[config.mk]
export PLATFORM = asap7
export DESIGN_NAME = sync_fifo_flat
export DESIGN_NICKNAME = d
export VERILOG_FILES = /design/src/rtl/memory_pkg.sv /design/src/rtl/sync_fifo_if.sv /design/src/rtl/fifo_ptr_ctl.sv /design/src/rtl/sync_fifo.sv /design/src/flat_wrapper.sv
export SDC_FILE = /design/constraint.sdc
export NUM_CORES = 1
export LEC_CHECK = 0
export BUFFER_PORTS_ARGS = -buffer_cell BUFx2_ASAP7_75t_R
export CAP_MARGIN = 20
export CELL_PAD_IN_SITES_DETAIL_PLACEMENT = 0
export CELL_PAD_IN_SITES_GLOBAL_PLACEMENT = 1
export CORE_ASPECT_RATIO = 0.6
export CORE_MARGIN = 0.5
export CORE_UTILIZATION = 48
export CORNER = BC
export DETAILED_ROUTE_END_ITERATION = 10
export PLACE_DENSITY = 0.84
export SLEW_MARGIN = 40
export SYNTH_ARGS = -nofsm -noshare
export SYNTH_HDL_FRONTEND = slang
export SYNTH_SLANG_ARGS = --single-unit
[constraint.sdc]
# times in ps, capacitances in fF
create_clock -name clk -period 240 [get_ports clk]
set_input_delay 36 -clock clk [delete_from_list [all_inputs] [get_ports clk]]
set_output_delay 36 -clock clk [all_outputs]
set_load 3 [all_outputs]
[src/rtl/memory_pkg.sv]
// Shared definitions for the memory library.
//   addr_w()        index width for a given entry count, never below 1
//   MEM_BUS_WIDTH   default data word width
//   MEM_FIFO_DEPTH  default FIFO entry count
package memory_pkg;

    localparam int unsigned MEM_BUS_WIDTH  = 8;
    localparam int unsigned MEM_FIFO_DEPTH = 8;

    // $clog2(1) is 0, which would leave a zero-width index slice.
    function automatic int unsigned addr_w(input int unsigned depth);
        return (depth <= 1) ? 1 : $clog2(depth);
    endfunction

endpackage

[src/rtl/sync_fifo_if.sv]
// Producer/consumer handshake bundle for sync_fifo.
//   master: drives wr_en, wr_data, rd_en; observes the FIFO status and head word
//   slave : the FIFO side
//   Optional: count and almost_full exist only when SYNC_FIFO_COUNT_EN is defined.
interface sync_fifo_if
    import memory_pkg::*;
#(
    parameter int unsigned BUS_WIDTH = MEM_BUS_WIDTH,
    parameter int unsigned DEPTH     = MEM_FIFO_DEPTH
);
    localparam int unsigned ADDR_W = addr_w(DEPTH);

    logic                 wr_en;
    logic [BUS_WIDTH-1:0] wr_data;
    logic                 full;
    logic                 rd_en;
    logic [BUS_WIDTH-1:0] rd_data;
    logic                 empty;
    logic                 overflow;
    logic                 underflow;
`ifdef SYNC_FIFO_COUNT_EN
    logic [ADDR_W:0]      count;
    logic                 almost_full;

    modport master (
        output wr_en, wr_data, rd_en,
        input  full, rd_data, empty, overflow, underflow, count, almost_full
    );
    modport slave (
        input  wr_en, wr_data, rd_en,
        output full, rd_data, empty, overflow, underflow, count, almost_full
    );
`else
    modport master (
        output wr_en, wr_data, rd_en,
        input  full, rd_data, empty, overflow, underflow
    );
    modport slave (
        input  wr_en, wr_data, rd_en,
        output full, rd_data, empty, overflow, underflow
    );
`endif
endinterface

[src/rtl/fifo_ptr_ctl.sv]
// Pointer and status control for sync_fifo.
//   clk, rst        clock, synchronous active-high reset
//   wr_en_i/rd_en_i push/pop requests
//   push_o          accepted push (storage write strobe), widx_o its index
//   ridx_o          head index
//   full_o/empty_o  status from registered pointers
//   overflow_o/underflow_o sticky error flags
//   count_o         occupancy, only with SYNC_FIFO_COUNT_EN
module fifo_ptr_ctl
    import memory_pkg::*;
#(
    parameter  int unsigned DEPTH  = MEM_FIFO_DEPTH,
    localparam int unsigned ADDR_W = addr_w(DEPTH)
) (
    input  logic              clk,
    input  logic              rst,
    input  logic              wr_en_i,
    input  logic              rd_en_i,
    output logic              push_o,
    output logic [ADDR_W-1:0] widx_o,
    output logic [ADDR_W-1:0] ridx_o,
    output logic              full_o,
    output logic              empty_o,
    output logic              overflow_o,
    output logic              underflow_o
`ifdef SYNC_FIFO_COUNT_EN
    ,
    output logic [ADDR_W:0]   count_o
`endif
);
    typedef logic [ADDR_W:0] ptr_t;

    ptr_t wptr_q, wptr_d, rptr_q, rptr_d;
    logic overflow_q, overflow_d, underflow_q, underflow_d;
    logic push, pop;

    // Extra MSB distinguishes full from empty when the indices coincide.
    assign empty_o = (wptr_q == rptr_q);
    assign full_o  = (wptr_q[ADDR_W-1:0] == rptr_q[ADDR_W-1:0]) &&
                     (wptr_q[ADDR_W] != rptr_q[ADDR_W]);

    assign push = wr_en_i & ~full_o;
    assign pop  = rd_en_i & ~empty_o;

    // Keep storage untouched in a reset cycle.
    assign push_o = push & ~rst;
    assign widx_o = wptr_q[ADDR_W-1:0];
    assign ridx_o = rptr_q[ADDR_W-1:0];

    assign overflow_o  = overflow_q;
    assign underflow_o = underflow_q;

    always_comb begin
        wptr_d      = wptr_q + ptr_t'(push);
        rptr_d      = rptr_q + ptr_t'(pop);
        overflow_d  = overflow_q  | (wr_en_i & full_o);
        underflow_d = underflow_q | (rd_en_i & empty_o);
    end

    always_ff @(posedge clk) begin
        if (rst) begin
            wptr_q      <= '0;
            rptr_q      <= '0;
            overflow_q  <= 1'b0;
            underflow_q <= 1'b0;
        end else begin
            wptr_q      <= wptr_d;
            rptr_q      <= rptr_d;
            overflow_q  <= overflow_d;
            underflow_q <= underflow_d;
        end
    end

`ifdef SYNC_FIFO_COUNT_EN
    ptr_t count_q, count_d;

    assign count_d = wptr_d - rptr_d;
    assign count_o = count_q;

    always_ff @(posedge clk) begin
        if (rst) begin
            count_q <= '0;
        end else begin
            count_q <= count_d;
        end
    end
`endif

endmodule

[src/rtl/sync_fifo.sv]
// Synchronous first-word-fall-through FIFO; head word drives a downstream register stage.
//   clk  clock, rising edge
//   rst  synchronous active-high reset
//   bus  sync_fifo_if.slave: wr_en/wr_data push, rd_en pop, rd_data head (0 when empty),
//        full, empty, sticky overflow/underflow.
//   Optional macro SYNC_FIFO_COUNT_EN adds bus.count and bus.almost_full.
// DEPTH must be a power of two and at least 2.
module sync_fifo
    import memory_pkg::*;
#(
    parameter int unsigned BUS_WIDTH = MEM_BUS_WIDTH,
    parameter int unsigned DEPTH     = MEM_FIFO_DEPTH
) (
    input logic         clk,
    input logic         rst,
    sync_fifo_if.slave  bus
);
    localparam int unsigned ADDR_W = addr_w(DEPTH);

    if (DEPTH < 2 || (DEPTH & (DEPTH - 1)) != 0) begin : g_bad_depth
        $error("sync_fifo: DEPTH must be a power of two and >= 2");
    end
    if (BUS_WIDTH < 1) begin : g_bad_width
        $error("sync_fifo: BUS_WIDTH must be >= 1");
    end

    logic [BUS_WIDTH-1:0] mem_q [DEPTH];
    logic                 push;
    logic [ADDR_W-1:0]    widx, ridx;
    logic                 empty;

    fifo_ptr_ctl #(
        .DEPTH (DEPTH)
    ) u_ptr_ctl (
        .clk         (clk),
        .rst         (rst),
        .wr_en_i     (bus.wr_en),
        .rd_en_i     (bus.rd_en),
        .push_o      (push),
        .widx_o      (widx),
        .ridx_o      (ridx),
        .full_o      (bus.full),
        .empty_o     (empty),
        .overflow_o  (bus.overflow),
        .underflow_o (bus.underflow)
`ifdef SYNC_FIFO_COUNT_EN
        ,
        .count_o     (bus.count)
`endif
    );

    // Storage is deliberately not reset; reset only moves the pointers.
    always_ff @(posedge clk) begin
        if (push) begin
            mem_q[widx] <= bus.wr_data;
        end
    end

    assign bus.empty   = empty;
    // Masked so a stale word never leaks out while empty.
    assign bus.rd_data = empty ? '0 : mem_q[ridx];

`ifdef SYNC_FIFO_COUNT_EN
    assign bus.almost_full = (bus.count >= (ADDR_W + 1)'(DEPTH - 1));
`endif

endmodule

[src/flat_wrapper.sv]
// flat-port wrapper written by rule: the top's interface ports become plain ports
module sync_fifo_flat import memory_pkg::*;
#(
    parameter int unsigned BUS_WIDTH = MEM_BUS_WIDTH,
    parameter int unsigned DEPTH     = MEM_FIFO_DEPTH
)
  (clk, rst, bus_wr_en, bus_wr_data, bus_rd_en, bus_full, bus_rd_data, bus_empty, bus_overflow, bus_underflow);
  sync_fifo_if #(.BUS_WIDTH(BUS_WIDTH), .DEPTH(DEPTH)) bus_i ();
  input logic clk;
  input logic rst;
  input wire logic [$bits(bus_i.wr_en)-1:0] bus_wr_en;
  input wire logic [$bits(bus_i.wr_data)-1:0] bus_wr_data;
  input wire logic [$bits(bus_i.rd_en)-1:0] bus_rd_en;
  output wire logic [$bits(bus_i.full)-1:0] bus_full;
  output wire logic [$bits(bus_i.rd_data)-1:0] bus_rd_data;
  output wire logic [$bits(bus_i.empty)-1:0] bus_empty;
  output wire logic [$bits(bus_i.overflow)-1:0] bus_overflow;
  output wire logic [$bits(bus_i.underflow)-1:0] bus_underflow;
  assign bus_i.wr_en = bus_wr_en;
  assign bus_i.wr_data = bus_wr_data;
  assign bus_i.rd_en = bus_rd_en;
  assign bus_full = bus_i.full;
  assign bus_rd_data = bus_i.rd_data;
  assign bus_empty = bus_i.empty;
  assign bus_overflow = bus_i.overflow;
  assign bus_underflow = bus_i.underflow;
  sync_fifo #(.BUS_WIDTH(BUS_WIDTH), .DEPTH(DEPTH)) u_core (.clk(clk), .rst(rst), .bus(bus_i));
endmodule
After elaboration in Yosys (flattened, before gate mapping)

Memories as Yosys holds them, arrays and structs flattened. A register that Yosys moved wholly into a read port is not among the register bits.
Cells that the tools add are included.
Widths: inputs -> output; s select.

Reduce and logical (&&, ||, !) cells: 1
Bitwise operators: 10
Multiplexer cells: 4
$add $sub $neg: 2
Equal/unequal tests: 3

Operators with widths:

| cell              | count |
|---|---|
| $add 4x1->4       | 2 |
| $mux 8            | 1 |
| $and 1x1->1       | 5 |
| $eq 4x4->1        | 1 |
| $eq 3x3->1        | 1 |
| $mux 3            | 1 |
| $not 1->1         | 3 |
| $mux 1            | 2 |
| $or 1x1->1        | 2 |
| $logic_and 1x1->1 | 1 |
| $ne 1x1->1        | 1 |

Output and inout port bits: 12
Input bits: 12
Memories: 1
Bits in writable memories: 64
Logic and storage cells: 25
Register bits after elaboration: 10

Memory list:

| name         | words | width | read ports | clocked after Yosys merged registers in | write ports | line            | text |
|---|---|---|---|---|---|---|---|
| u_core.mem_q | 8     | 8     | 1          | 1                                       | 1           | sync_fifo.sv:27 | `logic [BUS_WIDTH-1:0] mem_q [DEPTH];` |

Logic depth before layout (Yosys ltp)

Gate-level depths: netlist of the first run.

Depth after elaboration: 7
Gate-level depth with buffers: 7

Modules after synthesis

From an unflattened synthesis of the first run, not the netlist that was laid out.

Cells, all modules: 386
Area total of the unflattened synthesis: 52.998 µm²

By module, submodules not included:

| module       | instances | cells each | seq. area each (µm²) | area an instance (µm²) |
|---|---|---|---|---|
| sync_fifo    | 1         | 319        | 18.662               | 45.008 |
| fifo_ptr_ctl | 1         | 67         | 2.916                | 7.990 |

Worst setup path after synthesis of the first run

No wires, ideal clock.

Path type: register to output
Start: register u_core.u_ptr_ctl.rptr_q[1]
End: output port bus_rd_data[7]
Cell stages (with the launch flop): 6
Data required time: 204.0 ps
Arrival time: 160.8 ps
Path slack: 43.2 ps
Cell sequence: DFFHQNx1 BUFx2 BUFx2 OA211x2 AO21x1 OA21x2

Longest elaborated chain between the ends: 2

RTL lines:

| what                   | line               | text |
|---|---|---|
| from (decl)            | fifo_ptr_ctl.sv:33 | `ptr_t wptr_q, wptr_d, rptr_q, rptr_d;` |
| from (signal assigned) | fifo_ptr_ctl.sv:68 | `rptr_q <= rptr_d;` |
| $eq 4x4->1             | fifo_ptr_ctl.sv:38 | `assign empty_o = (wptr_q == rptr_q);` |
| $mux 8                 | sync_fifo.sv:61    | `assign bus.rd_data = empty ? '0 : mem_q[ridx];` |
| to (decl)              | flat_wrapper.sv:15 | `output wire logic [$bits(bus_i.rd_data)-1:0] bus_rd_data;` |

No other way between the ends.

Final worst setup path of the first run

Start: register u_core.u_ptr_ctl.rptr_q[0]
End: output port bus_rd_data[5]

Same word-level chain as after synthesis.

==> summary.txt, run 1 <==
Clock tree
  – CTS tree: built
  – Worst-skew pair later-pin latency: 48 ps
  – Clock Root Buffer: BUFx4
  – Longest Clk Path Bufs: 2
  – CTS buffer count: 9
  – # clock sinks: 74
  – Clock transition at path regs: 19 ps
  – H-tree depth: 3

Finish
  – Final net count: 498
  – Area grow syn2layout: 11.5%
  – Cell area after layout: 61.1 um2
  – N_diodes: 0
  – Share of layout cells above drive strength 1: 36.7%
  – Non-Filler Instances: 551
  – Layout Utilization: 55.0%
  – Fillers: 616

Yosys
  – Fraction of registers with async set or reset after synthesis: 0%
  – Average size of a mapped cell: 0.119 um2
  – Adder-Cell Fraction of Synth Area: 0%
  – Synth top area share: 39.4%
  – Post-synth top cells: 74 x DFFHQNx1, 74 x INVx1, 64 x OA21x2, 48 x AO21x1, 42 x OR3x1
  – Post-synth top area cell: DFFHQNx1
  – Synthesized net count: 474
  – Simple-Gate Fraction of Synth Area: 23.5%
  – XOR/XNOR share of the synthesized area: 1.49%
  – Mapped cell area: 54.8 um2
  – Largest cells by area after synthesis: DFFHQNx1 39%, OA21x2 12%, AO21x1 7.7%
  – Compound-cell area share of the yosys netlist: 23.6%
  – Largest family of logic cells by synthesized area: compound AO/OA/AOI/OAI gates
  – FF+latch count, synth: 74
  – Netlist cell types: 31
  – Yosys warning total: 1
  – Post-synth top flop: DFFHQNx1
  – Cells after synthesis: 462
  – Post-synthesis sequential area ratio: 39.4%

Route
  – Wire per inst: 2.25 um
  – M3 WL post-DR: 494 um
  – Starting DRC count in detailed routing: 77
  – Total detailed-routing wirelength: 1240 um
  – Vias per cell: 7.40
  – ANT nets after route: 0
  – M2 wire length: 579 um
  – DRC viols: 0
  – Initial DRT Pass Iterations: 4
  – Wire length on M4: 149 um
  – Via count: 4076

Power
  – Total power: 1.37 mW
  – Max IR drop VDD: 6.02 mV
  – P per Cell Area: 22400 mW/mm2
  – Leak: 42.7 nW

Setup path
  – Crit-path most repeated cell: BUFx6f
  – CP cell instances: BUFx6f, AND2x4, OA211x2, AO21x1, OA21x2, BUFx6f
  – CP max-delay cell: DFFHQNx2
  – Crit path DAT: 216 ps
  – Critical path buffers and inverters: 2
  – CP Data Required Time: 204 ps
  – Crit-path max FO: 8
  – Worst path max stage delay: 54 ps
  – Critical path startpoint category: flop
  – Top delay family on crit path: compound AO/OA/AOI/OAI gates
  – CP Capture Type: primary output
  – Critical path class: flop to primary output

Place
  – DP Cell Count: 517
  – Routability congestion estimate: 0.548
  – Placed cell areas: 55.9 um2
  – I/O Buffers: 23
  – HPWL after detailed placement: 815 um

STA
  – Slew @ Worst Pin: 65.9 ps
  – Hold Violations, Final: 0
  – Fin Clk Skew: 2.98 ps
  – Slew HR: 79.4%
  – Minimum clock period: 252 ps
  – Fmax: 3980 MHz
  – Post-route clock period utilization: 105%
  – RSZ-0062 raised after global routing: true
  – Slew Viols, Final: 0
  – Endpoints failing setup: 10
  – Hold slack: 16.8 ps
  – Final worst-path setup slack: -11.5 ps

Global routing
  – Vias in the first global route: 3501
  – Total track usage: 11.4%
  – Grt total ovfl: 0
  – First-pass GRT wire length: 1860 um
  – Largest net degree at the start of global routing: 31

Worst hold path
  – Worst min path class: primary input to flop

Floorplanning
  – Ports: 24
  – Die Width: 14.8 um
  – Core Box Area: 111 um2
  – Rows: 30
  – Die H: 9.28 um
  – Die area: 137 um2
  – Initial core utilization: 49.3%

Run status
  – Run status: finished with violations
  – Failing checks: setup timing

Flow run
  – # Max-Cap Violations: 0
per-layer routing:
metal | vias up | track usage, %
M2 | 2187 | 33.1
M5 | 2 | 2.09
M4 | 27 | 3.63
M7 | - | 0
M6 | 0 | 0
M3 | 286 | 17.6
M1 | 1574 | -
area by class of cell:
cell class / instances / area [um2] / area share, %
clock buffers: 10 / 1.04 / 1.69
flip-flops and latches: 74 / 21.6 / 35.4
clock inverters: 6 / 0.496 / 0.811
well taps: 60 / 1.75 / 2.86
repair inverters: 2 / 0.175 / 0.286
repair buffers: 47 / 5.37 / 8.78
inverters: 76 / 3.44 / 5.63
multi-input cells: 276 / 27.3 / 44.6
cells by family after synthesis:
kind of cell    after synthesis
compound gates              131
xor+xnor                      5
flops                        74
buf+inv                     113
simple gates                139
sequential cells by signal, indices dropped and copies added (netlist names):
register                      count
u_core.u_ptr_ctl.wptr_q           4
u_core.u_ptr_ctl.underflow_o      1
u_core.u_ptr_ctl.rptr_q           4
u_core.u_ptr_ctl.overflow_o       1
u_core.mem_q                     64
worst min-delay path: cells and delay by family:
family | cells | cell delay [ps]
AOI/OAI and AO/OA | 1 | 14
buffers and inverters | 1 | 18
and+or+nand+nor | 1 | 8
layout by cell type, fill, tap and decap left out, types with 2 or more instances in the layout:
master    Yosys  routed
OR3x1        42      42
AND2x4        0       2
BUFx2        27      13
INVx3         0       4
OR4x1         5       4
NOR2x1        4       4
OA21x2       64      64
AND3x1       29      29
INVx5         0       2
BUFx6f        2      14
OA211x2      16      16
BUFx4f        2       4
NAND2x2       3       9
INVx4         1       2
AND4x1        3       3
OR4x2         1       3
BUFx4         0      10
NAND2x1      35      29
XOR2x2        3       3
AO21x1       48      48
BUFx12f       1       3
DFFHQNx2      0       3
AND2x2        7       5
OR5x1         3       3
INVx1        74      74
BUFx3         5      13
NOR2x2        5       5
DFFHQNx1     74      71
where the power goes:
| group | internal [mW] | switching [mW] | leakage, nW |
|---|---|---|---|
| registers | 0.600 | 0.0482 | 11.9 |
| clock network | 0.115 | 0.182 | 1.13 |
| logic | 0.243 | 0.185 | 29.7 |
repair_timing:
action / CTS / global route
endpoints found under the setup margin: 10 / 34
resized for setup: 46 / 5
pin swaps: 15 / 7
hold buffers: 0 / 0
setup buffers: 6 / 5
gates cloned: 7 / 0
metrics by stage:
stage	worst slack [ps]	setup TNS (ps)
global route	-17.8	-150
CTS	-9.35	-69.1
finish	-11.5	-88.5
detailed placement	25.8	0
floorplan	43.2	0
global placement	27.3	0
final timing paths:
path / start / end / slack (ps) / cells past startpoint
setup reg to reg: u_core.u_ptr_ctl.rptr_q[1]$_SDFF_PP0_ / u_core.mem_q[4][4]$_DFFE_PP_ / 10 / 7
setup / recovery: u_core.u_ptr_ctl.rptr_q[0]$_SDFF_PP0_ / bus_rd_data[5] / -12 / 6
hold reg to reg: u_core.mem_q[6][5]$_DFFE_PP_ / u_core.mem_q[6][5]$_DFFE_PP_ / 46 / 2
hold / removal: rst / u_core.u_ptr_ctl.rptr_q[3]$_SDFF_PP0_ / 17 / 3
(Power assumes the default switching activity.)
==> inputs of run 2 (changes only) <==
ABC_AREA = 1   (was not set)
CORE_UTILIZATION = 49   (was 48)
SYNTH_HIERARCHICAL = 1   (was not set)
SYNTH_MINIMUM_KEEP_SIZE = 0   (was not set)
clock period = 280 ps   (was 240 ps; I/O delays follow)
==> summary.txt, run 2 <==
Run status
  – Run status: finished, final reports clean

Place
  – Post-place setup slack: 36.3 ps (+10.6 ps)
  – HPWL after detailed placement: 696 um (-15%)
  – Routability congestion estimate: 0.538 (-1.7%)
  – Placed cell areas: 58.3 um2 (+4.4%)
  – I/O Buffers: 23 (unchanged)
  – DP Cell Count: 503 (-2.7%)

Global routing
  – First-pass GRT wire length: 1610 um (-14%)
  – Grt total ovfl: 0 (unchanged)
  – Largest net degree at the start of global routing: 35 (+13%)
  – Vias in the first global route: 3281 (-6.3%)
  – Total track usage: 9.18% (-2.2 points)

Yosys
  – FF+latch count, synth: 74 (unchanged)
  – Synthesized net count: 458 (-3.4%)
  – Netlist cell types: 26 (-16%)
  – Post-synth top cells: 74 x DFFHQNx1, 58 x OAI21x1, 55 x NOR2x1, 44 x AO21x1, 39 x NAND2x1
  – Post-synthesis sequential area ratio: 37.1% (-2.3 points)
  – Fraction of registers with async set or reset after synthesis: 0% (unchanged)
  – Cells after synthesis: 446 (-3.5%)
  – Average size of a mapped cell: 0.130 um2 (+10%)
  – Count leader, synth: DFFHQNx1
  – Post-synth top area cell: DFFHQNx1
  – Largest cells by area after synthesis: DFFHQNx1 37%, OAI21x1 12%, NOR2x1 8.3%
  – Yosys warning total: 34 (+33)
  – Synth top area share: 37.1% (-2.3 points)
  – Post-synth top flop: DFFHQNx1
  – Mapped cell area: 58.2 um2 (+6.1%)

Finish
  – Non-Filler Instances: 529 (-4.0%)
  – Share of layout cells above drive strength 1: 30.6% (-6.0 points)
  – Cell area after layout: 61.3 um2 (+0.24%)
  – Most flops, register: u_core/mem_q
  – Max reg flops: 64 (unchanged)
  – Regs by FF count: u_core/mem_q x64, u_core/u_ptr_ctl/rptr_q x4, u_core/u_ptr_ctl/wptr_q x4
  – N_diodes: 0 (unchanged)
  – Area grow syn2layout: 5.34%
  – Commonest cells after routing, fill and taps aside: 68 x DFFHQNx1, 58 x OAI21x1, 55 x NOR2x1
  – Commonest non-fill, non-tap cell in the layout: DFFHQNx1
  – Fillers: 586 (-4.9%)
  – Final net count: 475 (-4.6%)

Setup path
  – Worst path max stage delay: 47 ps (-7 ps)
  – CP Capture Type: primary output
  – Critical path class: flop to primary output
  – CP cell instances: INVx1, BUFx6f, AND2x2, NOR2x1, OAI21x1, NOR2x1, BUFx2
  – Reg-to-Reg Start: u_core/u_ptr_ctl/rptr_q[0]$_SDFF_PP0_
  – Crit-path most repeated cell: NOR2x1
  – CP Data Required Time: 238 ps (+34 ps)
  – Crit path DAT: 231 ps (+16 ps)
  – Reg2reg setup slack: 33 ps (+23 ps)
  – Critical path startpoint category: flop
  – CP max-delay cell: DFFHQNx2
  – RR Endpoint: u_core/mem_q[1][5]$_DFFE_PP_
  – R2R depth: 11 (+4)
  – Crit-path max FO: 34 (+26)

Route
  – Wire per inst: 1.90 um (-16%)
  – Total detailed-routing wirelength: 1000 um (-19%)
  – Initial DRT Pass Iterations: 3 (-1)
  – Starting DRC count in detailed routing: 61 (-21%)
  – Via count: 3587 (-12%)
  – DRC viols: 0 (unchanged)
  – ANT nets after route: 0 (unchanged)
  – Vias per cell: 6.78 (-8.3%)

Clock tree
  – CTS buffer count: 9 (unchanged)
  – Post-cts hold buffer count: 0 (unchanged)
  – CTS tree: built
  – Clock transition at path regs: 17 ps (-2 ps)
  – # clock sinks: 74 (unchanged)
  – Clock Root Buffer: BUFx4
  – H-tree depth: 3 (unchanged)
  – Worst-skew pair later-pin latency: 46 ps (-2 ps)
  – Longest Clk Path Bufs: 2 (unchanged)

Power
  – Max IR drop VDD: 4.72 mV (-22%)
  – Net Sw Power: 0.366 mW (-12%)
  – Clock share of power: 23.5% (+1.9 points)
  – Total power: 1.19 mW (-14%)
  – Combinational Power Share: 29.4% (-1.8 points)
  – Sequential share of power: 47.1% (about the same)
  – P per Cell Area: 19400 mW/mm2 (-14%)
  – Switching part of the total: 30.9% (+0.66 points)
  – Pint: 0.820 mW (-14%)
  – Leak: 40.0 nW (-6.2%)

STA
  – Final worst-path setup slack: 6.81 ps (+18.3 ps)
  – Fin Clk Skew: 2.72 ps (-0.267 ps)
  – Slew @ Worst Pin: 68.2 ps (+2.30 ps)
  – Fmax: 3660 MHz
  – Hold Violations, Final: 0 (unchanged)
  – Endpoints failing setup: 0 (-10)
  – Slew HR: 78.7% (-0.72 points)
  – Setup_tns: 0 ps (+88.5 ps)
  – Minimum clock period: 273 ps
  – Post-route clock period utilization: 97.6%
  – Slew Viols, Final: 0 (unchanged)

Floorplanning
  – Ports: 24 (unchanged)
  – Initial core utilization: 49.7% (+0.36 points)
  – Core Box Area: 117 um2 (+5.4%)
  – Die H: 9.44 um (+1.8%)
  – Die area: 142 um2 (+3.6%)
  – Die Width: 15.1 um (+1.8%)
  – Rows: 31 (+3.3%)

Worst hold path
  – Min-delay src: rst
  – Hold path depth: 2 (-1)
  – Hold EP: u_core/u_ptr_ctl/rptr_q[3]$_SDFF_PP0_
  – Worst min path class: primary input to flop

Flow run
  – # Max-Cap Violations: 0 (unchanged)
==> run 2: changes by cell type in the layout (fill, tap and decap cells not counted), moves of 8 or more <==
cell / delta
OAI21x1: +57
NOR2x1: +51
OA21x2: -47
INVx1: -44
OR3x1: -42
AND2x2: +29
AND3x1: -16
OA211x2: -16
BUFx2: +12
BUFx6f: -11
NAND2x1: +10
AOI211x1: +8
==> run 2: how the worst max path moves through the flow <==
| stage | startpoint | to | depth (start not counted) |
|---|---|---|---|
| after detailed placement | u_core/u_ptr_ctl/rptr_q[1]$_SDFF_PP0_ | u_core/mem_q[1][5]$_DFFE_PP_ | 10 |
| after global placement | u_core/u_ptr_ctl/rptr_q[0]$_SDFF_PP0_ | bus_rd_data[5] | 7 |
| final | u_core/u_ptr_ctl/rptr_q[0]$_SDFF_PP0_ | bus_rd_data[6] | 7 |
| after global routing | u_core/u_ptr_ctl/rptr_q[0]$_SDFF_PP0_ | bus_rd_data[5] | 7 |
| after CTS | u_core/u_ptr_ctl/rptr_q[1]$_SDFF_PP0_ | bus_rd_data[5] | 8 |
| after floorplan | u_core/u_ptr_ctl/wptr_q[0]$_SDFF_PP0_ | u_core/mem_q[0][5]$_DFFE_PP_ | 12 |
==> run 2: worst max-delay path: cells and delay by family, from the launching register on <==
kind / cells / cell delay [ps]
buffers and inverters: 3 / 60
flip-flops: 1 / 47
AND/OR/NAND/NOR: 3 / 45
AO/OA/AOI/OAI: 1 / 13
==> run 2: power by group through the flow <==
stage	registers, mW	clock network [mW]	logic, mW
floorplan	0.569	0	0.302
global placement	0.575	0	0.331
detailed placement	0.575	0	0.333
CTS	0.560	0.282	0.339
global route	0.563	0.293	0.365
finish	0.559	0.279	0.348
==> run 2: final cells by class <==
class                   count  area [um2]  area share [%]
multi-input cells         300        30.8            50.3
repair buffers             42        3.54            5.78
well taps                  62        1.81            2.95
inverters                  36        1.71            2.78
flip-flops and latches     74        21.7            35.4
clock buffers              14        1.65            2.69
clock inverters             1      0.0729           0.119
==> run 2: logic make-up (layout without fill, tap and decap cells) <==
kind of cell | after synthesis | after routing | share of synthesized area (%)
XOR/XNOR | 9 | 9 | 2.51
flip-flops | 74 | 74 | 37.1
AO/OA/AOI/OAI | 131 | 131 | 24.4
AND/OR/NAND/NOR | 160 | 160 | 26.1
buffers and inverters | 72 | 93 | 9.90
==> run 2: metrics by stage <==
step / hold slack, ps / utilization [%]
finish: 10.9 / 52.3
global route: 9.76 / 52.3
CTS: 9.16 / 51.6
detailed placement: 34.7 / 49.8
global placement: 34.6 / 49.8
floorplan: 33.7 / -
==> run 2: timing repair <==
item                                    CTS  global route
resized for setup                         7             7
setup buffers                             3             8
endpoints found under the setup margin    8             8
==> run 2: per-layer routing <==
layer / global-route usage [%] / vias to the layer above / routed length, um
M1: - / 1457 / -
M2: 24.7 / 1982 / 486
M3: 15.6 / 124 / 431
M4: 2.77 / 24 / 69
M5: 1.96 / 0 / 17
M6: 0 / 0 / 0
M7: 0 / - / 0
